--- src/rtl/credential_entry_pkg.sv ---
// credential_entry_pkg: key codes, state encoding and helpers shared by credential_entry.
package credential_entry_pkg;
  localparam logic [3:0] KEY_CLR = 4'hA;
  localparam logic [3:0] KEY_ENT = 4'hB;
  localparam logic [3:0] KEY_CAN = 4'hC;
  localparam int ACC_MAX = 4095;
  typedef enum logic [2:0] {IDLE, ACC_ENTRY, PIN_ENTRY, WAIT_AUTH, AUTHED, LOCKED} state_t;
  function automatic logic is_digit(input logic [3:0] k);
    return k <= 4'd9;
  endfunction
endpackage

--- src/rtl/credential_entry_if.sv ---
// credential_entry_if: keypad, authenticator and credential signals of credential_entry.
interface credential_entry_if;
  logic        key_valid;
  logic [3:0]  key_code;
  logic        auth_done;
  logic        auth_ok;
  logic [11:0] acc_number;
  logic [3:0]  pin;
  logic        cred_valid;
  logic        session_active;
  logic        logout;
  logic        error;
  logic        locked;
  logic [1:0]  attempts;
  modport master (
    output key_valid, key_code, auth_done, auth_ok,
    input  acc_number, pin, cred_valid, session_active, logout, error, locked, attempts
  );
  modport slave (
    input  key_valid, key_code, auth_done, auth_ok,
    output acc_number, pin, cred_valid, session_active, logout, error, locked, attempts
  );
endinterface

--- src/rtl/credential_entry_digit_accumulator.sv ---
// digit_accumulator: decimal account-number accumulator (max 4 digits) with 12-bit range check.
module digit_accumulator
  import credential_entry_pkg::*;
(
  input  logic        clk,
  input  logic        rst,
  input  logic        i_clr,
  input  logic        i_en,
  input  logic [3:0]  i_digit,
  output logic [11:0] o_acc,
  output logic        o_ok
);
  logic [13:0] r_work;
  logic [2:0]  r_cnt;
  always_ff @(posedge clk) begin
    if (rst || i_clr) begin
      r_work <= '0;
      r_cnt  <= '0;
    end else if (i_en && r_cnt != 3'd4) begin
      r_work <= r_work * 14'd10 + {10'd0, i_digit};
      r_cnt  <= r_cnt + 3'd1;
    end
  end
  assign o_acc = r_work[11:0];
  assign o_ok  = r_cnt == 3'd4 && r_work <= 14'(ACC_MAX);
endmodule

--- src/rtl/credential_entry.sv ---
// credential_entry: account/PIN keypad entry FSM with inactivity timeout.
// Define CREDENTIAL_LOCKOUT_EN to lock out after MAX_ATTEMPTS consecutive failed PIN checks.
module credential_entry
  import credential_entry_pkg::*;
#(
  parameter int MAX_ATTEMPTS   = 3,
  parameter int TIMEOUT_CYCLES = 1000
) (
  input logic clk,
  input logic rst,
  credential_entry_if.slave bus
);
`ifdef CREDENTIAL_LOCKOUT_EN
  localparam bit LOCK_EN = 1'b1;
`else
  localparam bit LOCK_EN = 1'b0;
`endif
  localparam int TW = $clog2(TIMEOUT_CYCLES + 1);
  state_t r_state, w_nxt;
  logic [TW-1:0] r_tmo;
  logic [11:0] r_acc, w_acc_val;
  logic [3:0] r_pin;
  logic [1:0] r_att;
  logic r_pin_set, r_cv, r_sa, r_lgo, r_err, r_lk;
  logic w_key, w_dig, w_clr, w_ent, w_can, w_timed, w_tmo, w_ok, w_lock;
  logic w_acc_en, w_acc_clr, w_ld_acc, w_ld_pin, w_pin_clr, w_err, w_lgo, w_att_inc, w_att_clr;
  digit_accumulator u_acc (
    .clk    (clk),
    .rst    (rst),
    .i_clr  (w_acc_clr),
    .i_en   (w_acc_en),
    .i_digit(bus.key_code),
    .o_acc  (w_acc_val),
    .o_ok   (w_ok)
  );
  always_comb begin
    w_key   = bus.key_valid && bus.key_code <= KEY_CAN;
    w_dig   = w_key && is_digit(bus.key_code);
    w_clr   = w_key && bus.key_code == KEY_CLR;
    w_ent   = w_key && bus.key_code == KEY_ENT;
    w_can   = w_key && bus.key_code == KEY_CAN;
    w_timed = r_state inside {ACC_ENTRY, PIN_ENTRY, AUTHED};
    w_tmo   = w_timed && !w_key && r_tmo == TW'(TIMEOUT_CYCLES - 1);
    w_lock  = LOCK_EN && (int'(r_att) + 1 >= MAX_ATTEMPTS);
  end
  always_comb begin
    w_nxt     = r_state;
    w_acc_en  = 1'b0;
    w_acc_clr = 1'b0;
    w_ld_acc  = 1'b0;
    w_ld_pin  = 1'b0;
    w_pin_clr = 1'b0;
    w_err     = 1'b0;
    w_lgo     = 1'b0;
    w_att_inc = 1'b0;
    w_att_clr = 1'b0;
    case (r_state)
      IDLE: if (w_dig) begin
        w_acc_en = 1'b1;
        w_nxt    = ACC_ENTRY;
      end
      ACC_ENTRY: if (w_can || w_tmo) begin
        w_acc_clr = 1'b1;
        w_err     = w_tmo;
        w_nxt     = IDLE;
      end else if (w_dig) w_acc_en = 1'b1;
      else if (w_clr) w_acc_clr = 1'b1;
      else if (w_ent) begin
        w_acc_clr = 1'b1;
        w_ld_acc  = w_ok;
        w_err     = !w_ok;
        w_nxt     = w_ok ? PIN_ENTRY : IDLE;
      end
      PIN_ENTRY: if (w_can || w_tmo) begin
        w_err = w_tmo;
        w_nxt = IDLE;
      end else if (w_dig && !r_pin_set) w_ld_pin = 1'b1;
      else if (w_clr) w_pin_clr = 1'b1;
      else if (w_ent) begin
        w_err = !r_pin_set;
        w_nxt = r_pin_set ? WAIT_AUTH : PIN_ENTRY;
      end
      // cancel outranks a same-cycle verdict
      WAIT_AUTH: if (w_can) w_nxt = IDLE;
      else if (bus.auth_done) begin
        w_att_clr = bus.auth_ok;
        w_att_inc = !bus.auth_ok;
        w_err     = !bus.auth_ok;
        w_nxt     = bus.auth_ok ? AUTHED : w_lock ? LOCKED : PIN_ENTRY;
      end
      AUTHED: if (w_can || w_tmo) begin
        w_lgo = 1'b1;
        w_nxt = IDLE;
      end
      default: ;
    endcase
  end
  always_ff @(posedge clk) begin
    r_state <= rst ? IDLE : w_nxt;
  end
  always_ff @(posedge clk) begin
    if (rst) begin
      r_tmo     <= '0;
      r_acc     <= '0;
      r_pin     <= '0;
      r_att     <= '0;
      r_pin_set <= 1'b0;
      r_cv      <= 1'b0;
      r_sa      <= 1'b0;
      r_lgo     <= 1'b0;
      r_err     <= 1'b0;
      r_lk      <= 1'b0;
    end else begin
      r_tmo     <= (w_key || w_nxt != r_state || !w_timed) ? '0 : r_tmo + 1'b1;
      r_acc     <= w_ld_acc ? w_acc_val : r_acc;
      r_pin     <= w_ld_pin ? bus.key_code : r_pin;
      r_att     <= w_att_clr ? 2'd0 : (w_att_inc && r_att != 2'd3) ? r_att + 2'd1 : r_att;
      r_pin_set <= r_state == PIN_ENTRY && w_nxt == PIN_ENTRY && (w_ld_pin || (r_pin_set && !w_pin_clr));
      r_cv      <= w_nxt == WAIT_AUTH;
      r_sa      <= w_nxt == AUTHED;
      r_lgo     <= w_lgo;
      r_err     <= w_err;
      r_lk      <= w_nxt == LOCKED;
    end
  end
  assign bus.acc_number     = r_acc;
  assign bus.pin            = r_pin;
  assign bus.cred_valid     = r_cv;
  assign bus.session_active = r_sa;
  assign bus.logout         = r_lgo;
  assign bus.error          = r_err;
  assign bus.locked         = r_lk;
  assign bus.attempts       = r_att;
endmodule

--- src/flat_wrapper.sv ---
// flat-port wrapper written by rule: the top's interface ports become plain ports
module credential_entry_flat import credential_entry_pkg::*;
#(
  parameter int MAX_ATTEMPTS   = 3,
  parameter int TIMEOUT_CYCLES = 1000
)
  (clk, rst, bus_key_valid, bus_key_code, bus_auth_done, bus_auth_ok, bus_acc_number, bus_pin, bus_cred_valid, bus_session_active, bus_logout, bus_error, bus_locked, bus_attempts);
  credential_entry_if bus_i ();
  input logic clk;
  input logic rst;
  input wire logic [$bits(bus_i.key_valid)-1:0] bus_key_valid;
  input wire logic [$bits(bus_i.key_code)-1:0] bus_key_code;
  input wire logic [$bits(bus_i.auth_done)-1:0] bus_auth_done;
  input wire logic [$bits(bus_i.auth_ok)-1:0] bus_auth_ok;
  output wire logic [$bits(bus_i.acc_number)-1:0] bus_acc_number;
  output wire logic [$bits(bus_i.pin)-1:0] bus_pin;
  output wire logic [$bits(bus_i.cred_valid)-1:0] bus_cred_valid;
  output wire logic [$bits(bus_i.session_active)-1:0] bus_session_active;
  output wire logic [$bits(bus_i.logout)-1:0] bus_logout;
  output wire logic [$bits(bus_i.error)-1:0] bus_error;
  output wire logic [$bits(bus_i.locked)-1:0] bus_locked;
  output wire logic [$bits(bus_i.attempts)-1:0] bus_attempts;
  assign bus_i.key_valid = bus_key_valid;
  assign bus_i.key_code = bus_key_code;
  assign bus_i.auth_done = bus_auth_done;
  assign bus_i.auth_ok = bus_auth_ok;
  assign bus_acc_number = bus_i.acc_number;
  assign bus_pin = bus_i.pin;
  assign bus_cred_valid = bus_i.cred_valid;
  assign bus_session_active = bus_i.session_active;
  assign bus_logout = bus_i.logout;
  assign bus_error = bus_i.error;
  assign bus_locked = bus_i.locked;
  assign bus_attempts = bus_i.attempts;
  credential_entry #(.MAX_ATTEMPTS(MAX_ATTEMPTS), .TIMEOUT_CYCLES(TIMEOUT_CYCLES)) u_core (.clk(clk), .rst(rst), .bus(bus_i));
endmodule
--- config.mk ---
export PLATFORM = asap7
export DESIGN_NAME = credential_entry_flat
export DESIGN_NICKNAME = d
export VERILOG_FILES = /design/src/rtl/credential_entry_pkg.sv /design/src/rtl/credential_entry_if.sv /design/src/rtl/credential_entry_digit_accumulator.sv /design/src/rtl/credential_entry.sv /design/src/flat_wrapper.sv
export SDC_FILE = /design/constraint.sdc
export NUM_CORES = 1
export LEC_CHECK = 0
export BUFFER_PORTS_ARGS = -buffer_cell BUFx2_ASAP7_75t_R
export CAP_MARGIN = 20
export CELL_PAD_IN_SITES_DETAIL_PLACEMENT = 1
export CELL_PAD_IN_SITES_GLOBAL_PLACEMENT = 2
export CORE_UTILIZATION = 40
export CORNER = BC
export CTS_BUF_LIST = BUFx8_ASAP7_75t_R
export DETAILED_ROUTE_END_ITERATION = 10
export PLACE_DENSITY_LB_ADDON = 0.1
export SLEW_MARGIN = 10
export SYNTH_ARGS = -nofsm -noshare
export SYNTH_HDL_FRONTEND = slang
export SYNTH_SLANG_ARGS = --single-unit
export TNS_END_PERCENT = 100
--- constraint.sdc ---
# times in ps, capacitances in fF
create_clock -name clk -period 370 [get_ports clk]
set_input_delay 18.5 -clock clk [delete_from_list [all_inputs] [get_ports clk]]
set_output_delay 18.5 -clock clk [all_outputs]
set_load 1 [all_outputs]
==> impl_metrics.ini, run 1 <==
[timing]
max_slew_margin = 0.533
fin_crit_sh = 0.963
holdWs_ps = 2.59
worstMarginPinSlew_ps = 150
rsz0062_at_grt = no
max_freq_mhz = 2810
slew_viol_final = 0
hold_viol = 0
fin_tns_setup_ps = 0
fin_crit_ps = 356
clock_skew_ps = 3.07
finalSetupViolations = 0

[clock_tree]
clk_pin_slew_ps = 18
cts_max_path_buffers = 2
clkSinkCount = 54
cts_resized = 0
clock_latency_ps = 40
numCtsBuffers = 5
cts-root-buf = BUFx8
postCtsSetupRepairBufs = 0
postCtsHoldBufs = 1
cts_tree = built
ctsHtreeMaxLevel = 2

[final_layout]
syn2layout_area_growth_pct = 8.65
diodes = 0
finalNetCount = 454
drive_gt1_frac = 0.376
fin_cells = 524
n_fill_cell = 837
design_area_um2 = 55.9
most-common-layout-cells = INVx1 (60), DFFHQNx1 (54), OA211x2 (36)
final_common_cell = INVx1

[logic_synthesis]
ys_seq_area_frac = 0.306
synth_fa_ha_area_frac = 0.0184
netlist_instances = 418
avgSynthCellArea_um2 = 0.123
synth_seq_cells = 54
syn_area_um2 = 51.4
synth_xor_area_frac = 0.118
synthArstFlopShare = 0
synth-simple-area-share = 0.256
ys_types = 39
synth_comb_area_leader = simple AND/OR/NAND/NOR gates
synth_fp_nets = 431
synth_warnings = 1
synth_compound_area_frac = 0.206
synth_flop_cell = DFFHQNx1

[grt]
grt_pass1_vias = 3418
grt_pass1_wl_um = 1610
grt_overflow = 0
grt_max_degree = 25
grtUsageTotal = 0.0695

[worst_setup_path]
path_class = reg2reg
cp_cell_sequence = INVx2 -> OR3x1 -> AO21x1 -> AND4x1 -> INVx1 -> FAx1 -> INVx1 -> AO22x1 -> AO32x1 -> AND3x1 -> OR3x1 -> XNOR2x1 -> AND5x2 -> XNOR2x1 -> OA211x2
r2r-end = u_core.u_acc.r_work[13]$_SDFFE_PP0P_
worst_ep_arrival_time_ps = 388
worst-path-stages = 15
reg2reg_from = u_core.u_acc.r_work[5]$_SDFFE_PP0P_
path_max_fanout = 8
endpoint = u_core.u_acc.r_work[13]$_SDFFE_PP0P_
worstPathRequired_ps = 401
timing.critical_path.to_type = register
r2r_slack_ps = 14
cp_slowest_cell = DFFHQNx1
start_kind = register
r2r_cells = 15
path_delay_family = simple AND/OR/NAND/NOR gates
critPathBufInv = 3
crit_start = u_core.u_acc.r_work[5]$_SDFFE_PP0P_
cpPeakStageDelay_ps = 56

[power_and_ir_drop]
ir_worst_vdd_mv = 4.82
pwr_density_cell_nw_per_um2 = 9450
p_leak_nw = 38.1

[route]
antenna_left = 0
dr.pass1.iters = 2
wl_per_cell_um = 1.86
drt-initial-drc-count = 58
vias = 3471
drc = 0
drt-total-wl_um = 977
post_drt_via_cell_ratio = 6.62

[place]
place_area_um2 = 54.6
io_buffers = 31
gp_congestion = 0.528
dpl.cell_count = 515
dp_hpwl_um = 749

[floorplan]
die_height_um = 13.3
ios = 32
die_area_um2 = 178
core-area_um2 = 125
die_w_um = 13.3
rows = 41
start_util = 0.411

[min_path]
hold_class = in2reg

[job]
cap_viol_max_count = 0

[status]
status = complete, no violations
## state kept, by name, summed over array words and instances, names as in the netlist
name / count
u_core.bus.locked: 1
u_core.bus.logout: 1
u_core.r_state: 3
u_core.bus.session_active: 1
u_core.bus.cred_valid: 1
u_core.u_acc.r_cnt: 3
u_core.bus.error: 1
u_core.r_tmo: 10
u_core.bus.pin: 4
u_core.r_pin_set: 1
u_core.u_acc.r_work: 14
u_core.bus.acc_number: 12
u_core.bus.attempts: 2
## cell usage after synthesis, types with 6 or more instances
master | number | share of area
DFFHQNx1 | 54 | 0.31
BUFx3 | 6 | 0.010
OR3x1 | 18 | 0.031
AO21x1 | 22 | 0.037
OA21x2 | 13 | 0.026
NAND2x1 | 34 | 0.058
AOI21x1 | 9 | 0.020
XOR2x2 | 8 | 0.025
XNOR2x2 | 21 | 0.066
BUFx2 | 15 | 0.021
AND3x1 | 20 | 0.034
INVx1 | 59 | 0.050
OR2x2 | 7 | 0.012
AND2x2 | 19 | 0.032
OA211x2 | 36 | 0.082
OAI21x1 | 6 | 0.014
NOR2x1 | 18 | 0.031
XNOR2x1 | 6 | 0.020
## per-stage QoR
stage | power [mW] | setup WS [ps] | util
finish | 0.528 | 13.8 | 0.447
detailed placement | 0.386 | 9.49 | 0.437
global route | 0.545 | 3.80 | 0.447
floorplan | 0.373 | 16.4 | -
global placement | 0.386 | 16.5 | 0.437
CTS | 0.533 | 12.0 | 0.447
## cell type report
type / count / area, um2 / share of cell area
Multi-Input combinational cell: 278 / 30.7 / 0.550
Inverter: 60 / 2.64 / 0.0472
Tap cell: 82 / 2.39 / 0.0428
Clock inverter: 3 / 0.262 / 0.00470
Clock buffer: 5 / 0.875 / 0.0157
Timing Repair Buffer: 42 / 3.21 / 0.0574
Sequential cell: 54 / 15.7 / 0.282
## kinds of logic after synthesis
kind of cell | Yosys count
AND/OR/NAND/NOR | 140
AO/OA/AOI/OAI | 96
buffers and inverters | 86
flip-flops | 54
adder cells (fa/ha/maj) | 5
XOR/XNOR | 37
## report_power, final
| group | total [mW] | switching (mW) | internal, mW |
|---|---|---|---|
| clock | 0.149 | 0.0822 | 0.0671 |
| combinational | 0.139 | 0.0685 | 0.0707 |
| sequential | 0.239 | 0.0103 | 0.229 |
| total | 0.528 | 0.161 | 0.367 |
## worst reg2reg max path: stages (launching register included)
cell and delay [ps]:
DFFHQNx1 56, INVx2 21, OR3x1 15, AO21x1 13, AND4x1 25, INVx1 13, FAx1 31, INVx1 9
AO22x1 19, AO32x1 24, AND3x1 14, OR3x1 22, XNOR2x1 17, AND5x2 32, XNOR2x1 17, OA211x2 20
## how the worst min path moves through the flow
stage                    startpoint                                    to  slack (ps)  cells past startpoint
CTS                 bus_key_code[3]        u_core.bus.pin[3]$_SDFFE_PP0P_           4                      2
finish              bus_key_code[0]        u_core.bus.pin[0]$_SDFFE_PP0P_           3                      2
global placement                rst  u_core.bus.session_active$_SDFF_PP0_          38                      2
detailed placement              rst  u_core.bus.session_active$_SDFF_PP0_          38                      2
global route        bus_key_code[0]   u_core.u_acc.r_work[0]$_SDFFE_PP0P_           2                      2
floorplan           bus_key_code[0]        u_core.bus.pin[0]$_SDFFE_PP0P_          30                      1
## layer usage
metal  track usage  wire [um]  up-vias  part of all wire
M1               -          -     1418                 -
M4          0.0157         42       28             0.043
M6               0          0        0                 0
M2           0.165        434     1918              0.44
M7               0          0        -                 0
M5          0.0206         24        0             0.025
M3           0.138        476      107              0.49
Power figures use the tool's default switching activity.
==> run 2: changes to the inputs <==
--- a/config.mk
+++ b/config.mk
@@ -13,6 +13,7 @@
 export CORNER = BC
 export CTS_BUF_LIST = BUFx8_ASAP7_75t_R
 export DETAILED_ROUTE_END_ITERATION = 10
+export HOLD_SLACK_MARGIN = 3.0
 export PLACE_DENSITY_LB_ADDON = 0.1
 export SLEW_MARGIN = 10
 export SYNTH_ARGS = -nofsm -noshare
==> constraint.sdc (replaced) <==
# times in ps, capacitances in fF
create_clock -name clk -period 370 [get_ports clk]
set_input_delay 18.5 -clock clk [delete_from_list [all_inputs] [get_ports clk]]
set_output_delay 18.5 -clock clk [all_outputs]
set_load 5 [all_outputs]
==> impl_metrics.ini, run 2 (same netlist as run 1, synthesis figures left out) <==
[status]
status = complete, no violations

[min_path]
hold_class = in2reg

[timing]
holdWs_ps = 3.87
hold_viol = 0
fin_tns_setup_ps = 0
fin_crit_ps = 356
finalSetupViolations = 0
max_slew_margin = 0.533
rsz0062_at_grt = no
max_freq_mhz = 2810
slew_viol_final = 0
layout_setup_ws_ps = 13.6
fin_crit_sh = 0.963
worstMarginPinSlew_ps = 150
clock_skew_ps = 3.07

[power_and_ir_drop]
p_int_mw = 0.367
ir_worst_vdd_mv = 4.82
power_switching_share = 0.305
p_clk_frac = 0.282
combPwrFrac = 0.264
p_leak_nw = 38.1
pwr_density_cell_nw_per_um2 = 9440
switching_power_mw = 0.161
seqPwrFrac = 0.453

[final_layout]
diodes = 0
most-common-layout-cells = INVx1 (60), DFFHQNx1 (54), OA211x2 (36)
regMostFlops = u_core.u_acc.r_work
design_area_um2 = 55.9
largest_register_ff_count = 14
syn2layout_area_growth_pct = 8.79
finalNetCount = 455
final_core_util = 0.448
final_common_cell = INVx1
drive_gt1_frac = 0.377

[clock_tree]
clk_pin_slew_ps = 16
clkSinkCount = 54
cts_tree = built
ctsHtreeMaxLevel = 2
cts_max_path_buffers = 2
clock_latency_ps = 40
postCtsSetupRepairBufs = 0
numCtsBuffers = 5
cts_resized = 0
cts-root-buf = BUFx8

[place]
dp_slack_ps = 9.49
gp_congestion = 0.528
io_buffers = 31
place_area_um2 = 54.6
dp_hpwl_um = 749

[route]
drt-initial-drc-count = 63
vias = 3463
antenna_left = 0
wl_per_cell_um = 1.86
dr.pass1.iters = 2
drc = 0
drt-total-wl_um = 976
post_drt_via_cell_ratio = 6.60

[floorplan]
start_util = 0.411
core-area_um2 = 125
ios = 32
die_w_um = 13.3
die_height_um = 13.3
rows = 41
die_area_um2 = 178

[worst_setup_path]
cp_slowest_cell = DFFHQNx1
cp_cell_sequence = INVx2 -> OR3x1 -> AO21x1 -> AND4x1 -> INVx1 -> FAx1 -> INVx1 -> AO22x1 -> AO32x1 -> AND3x1 -> OR3x1 -> XNOR2x1 -> AND5x2 -> XNOR2x1 -> OA211x2
timing.critical_path.to_type = register
worstPathRequired_ps = 401
worst_ep_arrival_time_ps = 388
start_kind = register
cpPeakStageDelay_ps = 56
path_max_fanout = 8
path_class = reg2reg

[grt]
grtUsageTotal = 0.0695
grt_overflow = 0
grt_pass1_wl_um = 1610
grt_pass1_vias = 3418
grt_max_degree = 25

[job]
cap_viol_max_count = 0
==> run 2: cell types whose count changed in the layout (fill, tap and decap cells not counted) <==
cell / change
BUFx2: +1
==> run 2: repair_timing <==
| action | in CTS | in global routing |
|---|---|---|
| hold buffers | 1 | 1 |
| hold endpoints to repair | 4 | 2 |
| endpoints found under the setup margin | 0 | 0 |
==> run 2: path summary, 6_finish.rpt <==
path,startpoint,depth (start not counted),to,slack [ps]
max,u_core.u_acc.r_work[5]$_SDFFE_PP0P_,15,u_core.u_acc.r_work[13]$_SDFFE_PP0P_,14
min,bus_key_code[3],2,u_core.bus.pin[3]$_SDFFE_PP0P_,4
max reg2reg,u_core.u_acc.r_work[5]$_SDFFE_PP0P_,15,u_core.u_acc.r_work[13]$_SDFFE_PP0P_,14
min reg2reg,u_core.r_tmo[2]$_SDFF_PP0_,2,u_core.r_tmo[2]$_SDFF_PP0_,47
==> run 2: power groups by stage <==
stage               clock, mW  sequential (mW)  combinational [mW]
finish                  0.149            0.239               0.140
detailed placement          0            0.247               0.139
floorplan                   0            0.244               0.129
global route            0.159            0.240               0.146
global placement            0            0.247               0.139
CTS                     0.153            0.240               0.140
==> run 2: per-stage QoR <==
stage                     total power, mW  instances
after CTS                           0.533        524
after floorplan                     0.373        418
after detailed placement            0.386        515
after global routing                0.545        525
final                               0.528        525
after global placement              0.386        515
==> run 2: area by class of cell <==
type                    instances  area [um2]
clock buffers                   5       0.875
clock inverters                 3       0.262
fillers                       839        69.0
inverters                      60        2.64
multi-input cells             278        30.7
flip-flops and latches         54        15.7
well taps                      82        2.39
repair buffers                 43        3.28
==> run 2: layer usage <==
layer	wire length, um	share of wire	up-vias	global-route usage
M7	0	0	-	0
M6	0	0	0	0
M5	24	0.025	0	0.0206
M4	41	0.042	28	0.0157
M3	476	0.49	98	0.138
M2	434	0.44	1917	0.165
M1	-	-	1420	-
==> run 2: worst max-delay path: cells and delay by family, from the launching register on <==
family	cells	cell delay, ps
AND/OR/NAND/NOR	5	108
AO/OA/AOI/OAI	4	76
adder cells (fa/ha/maj)	1	31
buffers and inverters	3	42
flip-flops	1	56
XOR/XNOR	2	33
==> run 3: changes to the inputs <==
--- a/config.mk
+++ b/config.mk
@@ -5,7 +5,7 @@
 export SDC_FILE = /design/constraint.sdc
 export NUM_CORES = 1
 export LEC_CHECK = 0
-export BUFFER_PORTS_ARGS = -buffer_cell BUFx2_ASAP7_75t_R
+export BUFFER_PORTS_ARGS = -buffer_cell BUFx3_ASAP7_75t_R
 export CAP_MARGIN = 20
 export CELL_PAD_IN_SITES_DETAIL_PLACEMENT = 1
 export CELL_PAD_IN_SITES_GLOBAL_PLACEMENT = 2
@@ -15,6 +15,7 @@
 export DETAILED_ROUTE_END_ITERATION = 10
 export HOLD_SLACK_MARGIN = 3.0
 export PLACE_DENSITY_LB_ADDON = 0.1
+export REMOVE_ABC_BUFFERS = 1
 export SLEW_MARGIN = 10
 export SYNTH_ARGS = -nofsm -noshare
 export SYNTH_HDL_FRONTEND = slang
==> impl_metrics.ini, run 3 (same netlist as run 1, synthesis figures left out) <==
[status]
status = complete, no violations

[place]
io_buffers = 31
dp_slack_ps = 21.8
dpl.cell_count = 517
gp_congestion = 0.524
place_area_um2 = 55.3
dp_hpwl_um = 765

[worst_setup_path]
timing.critical_path.to_type = register
worst_ep_arrival_time_ps = 375
path_max_fanout = 8
path_class = reg2reg
start_kind = register
worstPathRequired_ps = 400

[floorplan]
rows = 41
ios = 32
core-area_um2 = 125
die_w_um = 13.3
start_util = 0.411
die_height_um = 13.3
die_area_um2 = 178

[final_layout]
syn2layout_area_growth_pct = 10.1
diodes = 0
final_common_cell = INVx1
fin_cells = 529
most-common-layout-cells = INVx1 (61), DFFHQNx1 (54), BUFx3 (43)
final_core_util = 0.453
design_area_um2 = 56.6
regMostFlops = u_core.u_acc.r_work
n_fill_cell = 846
drive_gt1_frac = 0.380
largest_register_ff_count = 14
finalNetCount = 459

[timing]
fin_crit_ps = 344
finalSetupViolations = 0
holdWs_ps = 4.75
layout_setup_ws_ps = 25.8
fin_tns_setup_ps = 0
max_slew_margin = 0.638
fin_crit_sh = 0.930
worstMarginPinSlew_ps = 116
clock_skew_ps = 2.47
slew_viol_final = 0
hold_viol = 0
rsz0062_at_grt = no
max_freq_mhz = 2900

[clock_tree]
cts_resized = 0
cts_tree = built
clock_latency_ps = 39
postCtsSetupRepairBufs = 0
ctsHtreeMaxLevel = 2
cts_max_path_buffers = 2
cts-root-buf = BUFx8
clkSinkCount = 54
clk_pin_slew_ps = 16
numCtsBuffers = 5

[route]
dr.pass1.iters = 4
drt-initial-drc-count = 96
post_drt_via_cell_ratio = 6.49
wl_per_cell_um = 1.89
antenna_left = 0
drc = 0
drt-total-wl_um = 998
vias = 3432

[power_and_ir_drop]
ir_worst_vdd_mv = 4.99
p_leak_nw = 39.3
p_total_mw = 0.519
pwr_density_cell_nw_per_um2 = 9170

[grt]
grt_overflow = 0
grt_pass1_vias = 3303
grt_max_degree = 21
grt_pass1_wl_um = 1620
grtUsageTotal = 0.0704

[min_path]
hold_class = in2reg

[job]
cap_viol_max_count = 0
==> run 3: changes by cell type in the layout (fill, tap and decap cells not counted) <==
cell / delta
BUFx3: +33
BUFx2: -29
INVx1: +1
INVx3: +1
INVx5: -1
INVx6: -1
==> run 3: layout make-up <==
type                    instances  area (um2)  share of cell area
multi-input cells             278        30.7               0.543
clock inverters                 3       0.160             0.00283
repair buffers                 47        4.05              0.0716
inverters                      60        2.64              0.0466
flip-flops and latches         54        15.7               0.278
clock buffers                   5       0.875              0.0155
well taps                      82        2.39              0.0422
==> run 3: power by group <==
part	internal, mW	switching [mW]	total, mW
Clock	0.0643	0.0745	0.139
Sequential	0.229	0.00954	0.239
Combinational	0.0724	0.0688	0.141
==> run 3: what timing repair did <==
action	CTS	global route
endpoints found under the setup margin	0	0
hold buffers	3	1
hold endpoints to repair	7	1
==> run 3: path summary, 6_finish.rpt <==
path	cells past startpoint	endpoint	startpoint	slack, ps
setup / recovery	15	u_core.u_acc.r_work[13]$_SDFFE_PP0P_	u_core.u_acc.r_work[5]$_SDFFE_PP0P_	26
hold / removal	2	u_core.bus.pin[2]$_SDFFE_PP0P_	bus_key_code[2]	5
setup reg to reg	15	u_core.u_acc.r_work[13]$_SDFFE_PP0P_	u_core.u_acc.r_work[5]$_SDFFE_PP0P_	26
hold reg to reg	2	u_core.r_tmo[2]$_SDFF_PP0_	u_core.r_tmo[2]$_SDFF_PP0_	46
==> run 3: critical path: stages (launching register included) <==
cell and delay [ps]:
DFFHQNx1 49, INVx2 19, OR3x1 15, AO21x1 13, AND4x1 25, INVx1 12, FAx1 31, INVx1 9
AO22x1 19, AO32x1 24, AND3x1 14, OR3x1 22, XNOR2x1 16, AND5x2 32, XNOR2x1 17, OA211x2 19
==> run 3: layer usage <==
layer  GRT usage  vias up  routed length (um)
M6             0        0                   0
M1             -     1429                   -
M5        0.0151        0                  15
M4        0.0199       12                  44
M2         0.172     1915                 467
M3         0.137       76                 471
M7             0        -                   0
